File: config.mk
export PLATFORM = asap7
export DESIGN_NAME = ts_sync_switch
export DESIGN_NICKNAME = d
export VERILOG_FILES = /design/src/rtl/ts_sync_switch.sv
export SDC_FILE = /design/constraint.sdc
export NUM_CORES = 1
export LEC_CHECK = 0
export BUFFER_PORTS_ARGS = -buffer_cell BUFx2_ASAP7_75t_R
export CAP_MARGIN = 20
export CORE_ASPECT_RATIO = 1.75
export CORE_MARGIN = 1
export CORE_UTILIZATION = 56
export CORNER = BC
export CTS_BUF_LIST = BUFx16f_ASAP7_75t_R
export CTS_CLUSTER_SIZE = 28
export DETAILED_ROUTE_END_ITERATION = 6
export PLACE_DENSITY_LB_ADDON = 0.1
export SLEW_MARGIN = 20
export SYNTH_ARGS = -nofsm -noshare
export SYNTH_HDL_FRONTEND = slang
export SYNTH_SLANG_ARGS = --single-unit
File: constraint.sdc
# times in ps, capacitances in fF
create_clock -name clk -period 460 [get_ports clk]
set_input_delay 92 -clock clk [delete_from_list [all_inputs] [get_ports clk]]
set_output_delay 92 -clock clk [all_outputs]
set_load 10 [all_outputs]
File: src/rtl/ts_sync_switch.sv
// ts_sync_switch: selects one of N_CH MPEG transport-stream byte lanes and
// forwards it one cycle later, only ever on whole-packet boundaries.
//
// Ports:
//   clk        rising-edge clock
//   rst        synchronous, active-high reset
//   en         block enable; low forces IDLE and zero outputs
//   sel        requested channel (ignored while out of range)
//   data_in    N_CH byte lanes, channel k at [k*DATA_W +: DATA_W]
//   valid_in   per-channel byte strobe
//   sync_in    per-channel packet-start flag (qualified by valid_in)
//   data_out   forwarded byte (zero when nothing forwarded)
//   valid_out  forwarded byte valid
//   sync_out   forwarded byte is a packet start
//   active_ch  channel currently being forwarded / hunted
//   locked     high while aligned to a packet stream (PASS)
//   sel_err    combinational: sel >= N_CH
//   sync_err   one-cycle pulse on loss of packet alignment

// Per-lane gate: a lane contributes its byte only when it is the active
// channel, so the lanes can simply be OR-reduced into one byte.
module ts_sync_lane #(
  parameter int SEL_W  = 2,
  parameter int DATA_W = 8,
  parameter int LANE   = 0
) (
  input  logic [SEL_W-1:0]  active_ch,
  input  logic [DATA_W-1:0] data,
  input  logic              valid,
  input  logic              sync,
  output logic [DATA_W-1:0] data_m,
  output logic              valid_m,
  output logic              sync_m
);
  logic hit;
  assign hit     = (active_ch == SEL_W'(LANE));
  assign data_m  = hit ? data : '0;
  assign valid_m = hit & valid;
  assign sync_m  = hit & valid & sync;
endmodule

module ts_sync_switch #(
  parameter int N_CH    = 4,
  parameter int SEL_W   = 2,
  parameter int DATA_W  = 8,
  parameter int PKT_LEN = 188
) (
  input  logic                     clk,
  input  logic                     rst,
  input  logic                     en,
  input  logic [SEL_W-1:0]         sel,
  input  logic [N_CH*DATA_W-1:0]   data_in,
  input  logic [N_CH-1:0]          valid_in,
  input  logic [N_CH-1:0]          sync_in,
  output logic [DATA_W-1:0]        data_out,
  output logic                     valid_out,
  output logic                     sync_out,
  output logic [SEL_W-1:0]         active_ch,
  output logic                     locked,
  output logic                     sel_err,
  output logic                     sync_err
);

  localparam int                CNT_W  = $clog2(PKT_LEN + 1);
  localparam logic [CNT_W-1:0]  LAST   = CNT_W'(PKT_LEN);
  localparam logic [CNT_W-1:0]  ONE    = CNT_W'(1);
  // One extra bit so the range check never degenerates into a constant.
  localparam logic [SEL_W:0]    N_CH_C = (SEL_W+1)'(N_CH);

  typedef enum logic [1:0] {IDLE, WAIT_SYNC, PASS} state_t;

  typedef struct packed {
    logic [DATA_W-1:0] data;
    logic              valid;
    logic              sync;
  } beat_t;

  state_t            state_q, state_d;
  logic [CNT_W-1:0]  cnt_q, cnt_d, cnt_inc;
  logic [SEL_W-1:0]  active_ch_q, active_ch_d;
  logic [SEL_W-1:0]  target_q, target;
  beat_t             out_q, out_d;
  logic              locked_q, locked_d;
  logic              sync_err_q, sync_err_d;
  logic              sel_ok, fwd;
  beat_t             cur;

  // ---------------------------------------------------------------------------
  // Channel select
  // ---------------------------------------------------------------------------
  assign sel_ok  = ({1'b0, sel} < N_CH_C);
  assign sel_err = ~sel_ok;
  // An out-of-range request leaves the previous target in place.
  assign target  = sel_ok ? sel : target_q;

  // ---------------------------------------------------------------------------
  // Lane gating and reduction onto the active channel
  // ---------------------------------------------------------------------------
  logic [N_CH-1:0][DATA_W-1:0] lane_data;
  logic [N_CH-1:0]             lane_valid;
  logic [N_CH-1:0]             lane_sync;

  for (genvar g = 0; g < N_CH; g++) begin : g_lane
    ts_sync_lane #(
      .SEL_W  (SEL_W),
      .DATA_W (DATA_W),
      .LANE   (g)
    ) u_lane (
      .active_ch (active_ch_q),
      .data      (data_in[g*DATA_W +: DATA_W]),
      .valid     (valid_in[g]),
      .sync      (sync_in[g]),
      .data_m    (lane_data[g]),
      .valid_m   (lane_valid[g]),
      .sync_m    (lane_sync[g])
    );
  end

  always_comb begin
    cur.data = '0;
    for (int k = 0; k < N_CH; k++) cur.data = cur.data | lane_data[k];
    cur.valid = |lane_valid;
    cur.sync  = |lane_sync;
  end

  // ---------------------------------------------------------------------------
  // Next-state logic
  // ---------------------------------------------------------------------------
  assign cnt_inc = (cnt_q == LAST) ? ONE : cnt_q + ONE;

  always_comb begin
    state_d     = state_q;
    cnt_d       = cnt_q;
    active_ch_d = active_ch_q;
    fwd         = 1'b0;
    sync_err_d  = 1'b0;

    if (!en) begin
      state_d = IDLE;
      cnt_d   = '0;
    end else begin
      unique case (state_q)
        IDLE: begin
          active_ch_d = target;
          cnt_d       = '0;
          state_d     = WAIT_SYNC;
        end

        WAIT_SYNC: begin
          active_ch_d = target;
          // Only lock when the hunted channel is still the wanted one, so a
          // sync seen on a channel being abandoned cannot start a packet.
          if (target == active_ch_q && cur.valid && cur.sync) begin
            fwd     = 1'b1;
            cnt_d   = ONE;
            state_d = PASS;
          end
        end

        PASS: begin
          if (cnt_q == LAST && target != active_ch_q) begin
            // Sitting exactly on a packet boundary with a new request.
            active_ch_d = target;
            cnt_d       = '0;
            state_d     = WAIT_SYNC;
          end else if (cur.valid) begin
            if (cur.sync != (cnt_q == LAST)) begin
              // Sync where none belongs, or missing where one must be.
              sync_err_d  = 1'b1;
              active_ch_d = target;
              cnt_d       = '0;
              state_d     = WAIT_SYNC;
            end else begin
              fwd   = 1'b1;
              cnt_d = cnt_inc;
              // Last byte of the packet just went out: honour a pending
              // switch now so no partial packet is ever emitted.
              if (cnt_inc == LAST && target != active_ch_q) begin
                active_ch_d = target;
                cnt_d       = '0;
                state_d     = WAIT_SYNC;
              end
            end
          end
        end

        default: state_d = IDLE;
      endcase
    end

    out_d.valid = fwd;
    out_d.sync  = fwd & cur.sync;
    out_d.data  = fwd ? cur.data : '0;
    locked_d    = (state_d == PASS);
  end

  // ---------------------------------------------------------------------------
  // State and output registers
  // ---------------------------------------------------------------------------
  always_ff @(posedge clk) begin
    if (rst) begin
      state_q     <= IDLE;
      cnt_q       <= '0;
      active_ch_q <= '0;
      target_q    <= '0;
      out_q       <= '0;
      locked_q    <= 1'b0;
      sync_err_q  <= 1'b0;
    end else begin
      state_q     <= state_d;
      cnt_q       <= cnt_d;
      active_ch_q <= active_ch_d;
      target_q    <= target;
      out_q       <= out_d;
      locked_q    <= locked_d;
      sync_err_q  <= sync_err_d;
    end
  end

  assign data_out  = out_q.data;
  assign valid_out = out_q.valid;
  assign sync_out  = out_q.sync;
  assign active_ch = active_ch_q;
  assign locked    = locked_q;
  assign sync_err  = sync_err_q;

endmodule

== Word level (Yosys, flattened, before mapping) ==
Cells that the tools add are included.
Storage, ports and cells
  flip-flop bits (word level): 24
  output and inout port bits: 15
  input port bits: 45
  logic and storage cells: 85
Operators by class
  bitwise gates (word level): 16
  add/subtract/negate cells: 1
  reduce and logical (&&, ||, !) cells: 16
  equality and inequality tests: 14
  muxes and demuxes: 30
Operators with widths (number)
  two-way mux 8 bit: 10
  bitwise OR 8 bit: 3
  one-hot mux 8 bit (3 select lines): 1
  two-way mux 2 bit: 10
  == test 8 bit, second input constant: 2
  bitwise AND 1 bit: 9
  adder 8 x 1 -> 8 bit, second input constant: 1
  == test 2 bit, second input constant: 4
  OR reduction 4 bit: 2
  two-way mux 1 bit: 6
  one-hot mux 2 bit (3 select lines): 1
  OR reduction 2 bit: 3
  OR reduction 5 bit: 1
  == test 2 x 1 -> 1 bit, second input constant: 2
  logical AND 1 bit: 4
  zero test 2 bit: 2
  != test 4 bit, second input constant: 1
  NOT 1 bit: 4
  one-hot mux 2 bit (2 select lines): 1
  AND reduction 4 bit: 1
  != test 3 bit, second input constant: 1
  AND reduction 3 bit: 1
  nonzero test 3 bit: 1
  == test 2 bit: 1
  other kinds (5): 5

== Logic depth before layout (Yosys ltp) ==
  depth in word-level cells: 12
  mapped depth: 8
  depth with buffers taken out: 6

== By module ==
Synthesis repeated with hierarchy kept, for this count alone.
Second synthesis, totals
  cells, all modules: 218
  area, all modules: 25.705 um2
Modules (own cells, without submodules)
  ts_sync_switch: sequential area each 6.707 um2, cells each 171, area an instance 21.185 um2, times used 1
  ts_sync_lane (g_lane[1].u_lane ...): sequential area each 0.000 um2, cells each 12, area an instance 1.123 um2, times used 2
  ts_sync_lane (g_lane[3].u_lane): sequential area each 0.000 um2, cells each 12, area an instance 1.239 um2, times used 1
  ts_sync_lane (g_lane[0].u_lane): sequential area each 0.000 um2, cells each 11, area an instance 1.035 um2, times used 1

== Least setup slack after synthesis ==
OpenSTA, ideal clock, no wires.
  path type: input port to flip-flop
  start: input sel[0]
  end: register cnt_q[5]
  setup time: 15.1 ps
  arrival time: 248.7 ps
  buffers on the path: 1
  stages on the path: 7
  data required time: 444.9 ps
  path slack: 196.2 ps
  cell sequence: XOR2x2 -> NAND2x1 -> AO221x1 -> OA21x2 -> BUFx3 -> AND5x1 -> OA21x2
Between the ends
  longest elaborated chain between the ends: 7
  elaborated cells on any way between the ends: 14
  classes of those cells: eq/ne: 4; mux: 5; reduce/logical: 5
RTL lines
  from (decl): RTL line 51  | input logic [SEL_W-1:0] sel,
  != test 2 bit: RTL line 161, 178
  logical AND 1 bit: RTL line 178  | if (cnt_inc == LAST && target != active_ch_q) begin
  two-way mux 8 bit: RTL line 178
  two-way mux 8 bit: RTL line 167  | if (cur.sync != (cnt_q == LAST)) begin
  two-way mux 8 bit: RTL line 166  | end else if (cur.valid) begin
  two-way mux 8 bit: RTL line 161  | if (cnt_q == LAST && target != active_ch_q) begin
  one-hot mux 8 bit (3 select lines): RTL line 142  | unique case (state_q)
  to (signal assigned): RTL line 211  | cnt_q <= cnt_d;
  to (decl): RTL line 79  | logic [CNT_W-1:0] cnt_q, cnt_d, cnt_inc;
Several ways; a longest one is shown, not always the timed one. The select of a mux whose other input is x is not followed.
A chain may end at the register's enable or synchronous reset.

== Worst setup path after layout ==
  start: register active_ch_q[0], in the netlist active_ch[0]
  end: register cnt_q[5]
Between the ends
  longest elaborated chain between the ends: 9
  elaborated cells on any way between the ends: 29
  classes of those cells: eq/ne: 8; mux: 5; bitwise: 8; reduce/logical: 8
RTL lines
  from (decl): RTL line 80  | logic [SEL_W-1:0] active_ch_q, active_ch_d;
  from (signal assigned): RTL line 212  | active_ch_q <= active_ch_d;
  == test 2 x 1 -> 1 bit (tied with other cells): RTL line 36  | assign hit = (active_ch == SEL_W'(LANE));
  bitwise AND 1 bit: RTL line 38, 39
  bitwise AND 1 bit: RTL line 39  | assign sync_m = hit & valid & sync;
  OR reduction 4 bit: RTL line 123  | cur.sync = |lane_sync;
  != test 1 bit: RTL line 167
  two-way mux 8 bit: RTL line 167
  two-way mux 8 bit: RTL line 166
  two-way mux 8 bit: RTL line 161
  one-hot mux 8 bit (3 select lines): RTL line 142
Several ways; a longest one is shown, not always the timed one. The select of a mux whose other input is x is not followed.

==> results.toml <==
[finish]
final_layout_size_suffix_gt1_frac = 0.527
areaGrowthSynthToFinish_pct = 26.8
layout.cells.most_common = "BUFx2"
postLayoutCoreUtil = 0.724
fillCellCount = 238
nNetsFinal = 306
multiInputGateArea_um2 = 15.8
antenna-diode-count = 0
seqCellArea_um2 = 6.71
layout.cells.most_common_list = "BUFx2 (58), AND2x2 (29), INVx1 (23), DFFHQNx1 (23), AO21x1 (18)"

[power_and_ir_drop]
pwr_density_cell_nw_per_um2 = 7600
static-leakage-power_uw = 0.0196
vdd_ir_drop_max_mv = 5.47

[cts]
post_cts.repair.setup_buffers = 0
cts_tree = "built"
htree_num_levels = 1
cts_num_sinks = 23
ctsLongestPathBuffers = 2
numCtsBuffers = 3
cts_resized = 0
clk_latency_ps = 30
worst_setup_hold_path_clk_slew_ps = 10
root_buffer = "BUFx16f"
cts-hold-fix-buffers = 0

[placed_design]
total_of_buffers_placed_on_input_and_output_ports = 58
preCtsSetupSlack_ps = 171
gp_congestion = 0.537
hpwl_um = 443

[sta]
timing.hold.ws_ps = 59.4
slew_limit_fails = 0
hold_vio_cnt_final = 0
worst_clock_skew_ps = 2.38
post-route-min-period_ps = 289
layout_worst_path_cycle_share = 0.629
slew_headroom = 0.668
report.final.setup_viol = 0
fin_ws_ps = 171
totalNegativeSetupSlack_ps = 0
max_slew.worst_pin.slew_ps = 106
rsz_0062_raised_after_global_routing = "no"
fmaxAchievable_ghz = 3.45

[drt]
detailroute.via_count = 2024
viasPerCell = 6.25
first_iter_violations = 46
drt_wl_total_um = 515
drt_pass1_iterations = 2
drc = 0
routed_wire_length_per_instance_um = 1.59
ant_nets = 0

[synth]
netlist_area_um2 = 24.5
synth.lib_cells_used.distinct = 30
seq_cells_post_synth = 23
synth_nets = 254
yosysWarnings = 1
syn_area_per_cell_um2 = 0.117
synth_cells = 209
post_synthesis_async_set_or_reset_flop_share = 0
synth.yosys.seq_area_share = 0.274
ys.flop_type = "DFFHQNx1"

[global_routing]
grt_pass1_vias = 2038
m2_usage = 0.132
grt-ovfl-total = 0
gr_m4_demand_resource = 0.0363
gr-usage-m3 = 0.212
grt_pass1_wl_um = 840
grt_busiest_layer = "M3"
grt_max_degree = 24
groute.usage.overall = 0.0865

[die]
die_w_um = 7
ios = 60
die_h_um = 10.8
floorplan.initialDensity = 0.571
die-area_um2 = 75.3
coreArea_um2 = 42.9
placement_rows = 32

[outcome]
run_status = "complete, no violations"

[worst_setup_path]
ff2ff_path_depth = 7
setup.worst_path.end_class = "register"
worst-endpoint-required_ps = 481
worst_path_arrival_ps = 310
crit_path_cell_trace = "BUFx3 > INVx1 > AO211x2 > AND5x1 > OA21x2 > AND5x1 > OA21x2"
setup.worst_path.class = "reg -> reg"
critical_path.max_stage_delay_ps = 55
worst_path_max_delay_cell = "INVx1"
setup.worst_path.start_class = "register"
crit_fanout = 23

[min_path]
hold_path_class = "reg -> reg"
holdPathStages = 2

[flow_run]
drv.max_cap_violation_count = 0
final cells by class:
class / instances / area share
Clock buffer: 4 / 0.0413
Sequential cell: 23 / 0.216
Multi-Input combinational cell: 150 / 0.510
Inverter: 23 / 0.0324
Timing Repair Buffer: 59 / 0.139
Tap cell: 64 / 0.0601
Tie cell: 1 / 0.00141
flip-flops by register name, summed over array words and instances (netlist names):
name,cells
cnt_q,8
data_out,8
active_ch,2
state_q,2
sync_err,1
sync_out,1
valid_out,1
layer usage:
metal	wire (µm)	up-vias
M4	45	35
M3	296	123
M6	0	0
M7	0	-
M5	26	0
M2	146	1031
M1	-	835
kinds of logic (layout without fill, tap and decap cells):
logic type / after synthesis / in the layout / synth area share
other: 1 / 1 / 0.00178
flip-flops: 23 / 23 / 0.274
AND/OR/NAND/NOR: 86 / 86 / 0.323
AO/OA/AOI/OAI: 62 / 62 / 0.311
XOR/XNOR: 2 / 2 / 0.0131
buffers and inverters: 35 / 86 / 0.0779
path summary, 6_finish.rpt:
| check | from | to | slack, ps |
|---|---|---|---|
| max | active_ch[0] | cnt_q[5] | 171 |
| max reg2reg | active_ch[0] | cnt_q[5] | 171 |
| min reg2reg | cnt_q[3] | cnt_q[3] | 59 |
| min | cnt_q[3] | cnt_q[3] | 59 |
report_power, final:
part	switching [µW]	internal, µW	total, µW
clock	30.4	79.1	110
combinational	23.0	24.6	47.6
sequential	1.89	76.9	78.8
total	55.3	181	236
metrics by stage:
stage	cells	cell area, µm²	total power [µW]
global placement	320	29.8	128
CTS	324	31.1	236
floorplan	209	24.5	118
detailed placement	320	29.8	128
finish	324	31.1	236
global route	324	31.1	240
cells in the mapped netlist, types with 2 or more instances:
master | number | area (µm²)
DFFHQNx1 | 23 | 6.71
AO21x1 | 18 | 1.57
OR2x2 | 10 | 0.875
OA21x2 | 8 | 0.816
AND3x1 | 8 | 0.700
AOI211x1 | 3 | 0.525
XOR2x2 | 2 | 0.321
AND4x1 | 3 | 0.306
OR4x2 | 2 | 0.233
BUFx2 | 10 | 0.729
AO32x1 | 5 | 0.583
AND5x1 | 4 | 0.467
NOR2x1 | 10 | 0.875
OAI21x1 | 5 | 0.583
OR4x1 | 3 | 0.306
INVx1 | 23 | 1.01
AOI21x1 | 2 | 0.233
NAND2x1 | 10 | 0.875
OR3x1 | 2 | 0.175
BUFx3 | 2 | 0.175
AND2x2 | 29 | 2.54
AND4x2 | 2 | 0.233
AO211x2 | 5 | 1.17
AND3x2 | 2 | 0.204
AO221x1 | 2 | 0.292
OA211x2 | 12 | 1.40
worst max-delay path: cells and delay by family (launching register included):
family                 cells  cell delay (ps)
AO/OA/AOI/OAI              3               92
buffers and inverters      2               81
AND/OR/NAND/NOR            2               66
flip-flops                 1               34
Power figures use the tool's default switching activity.
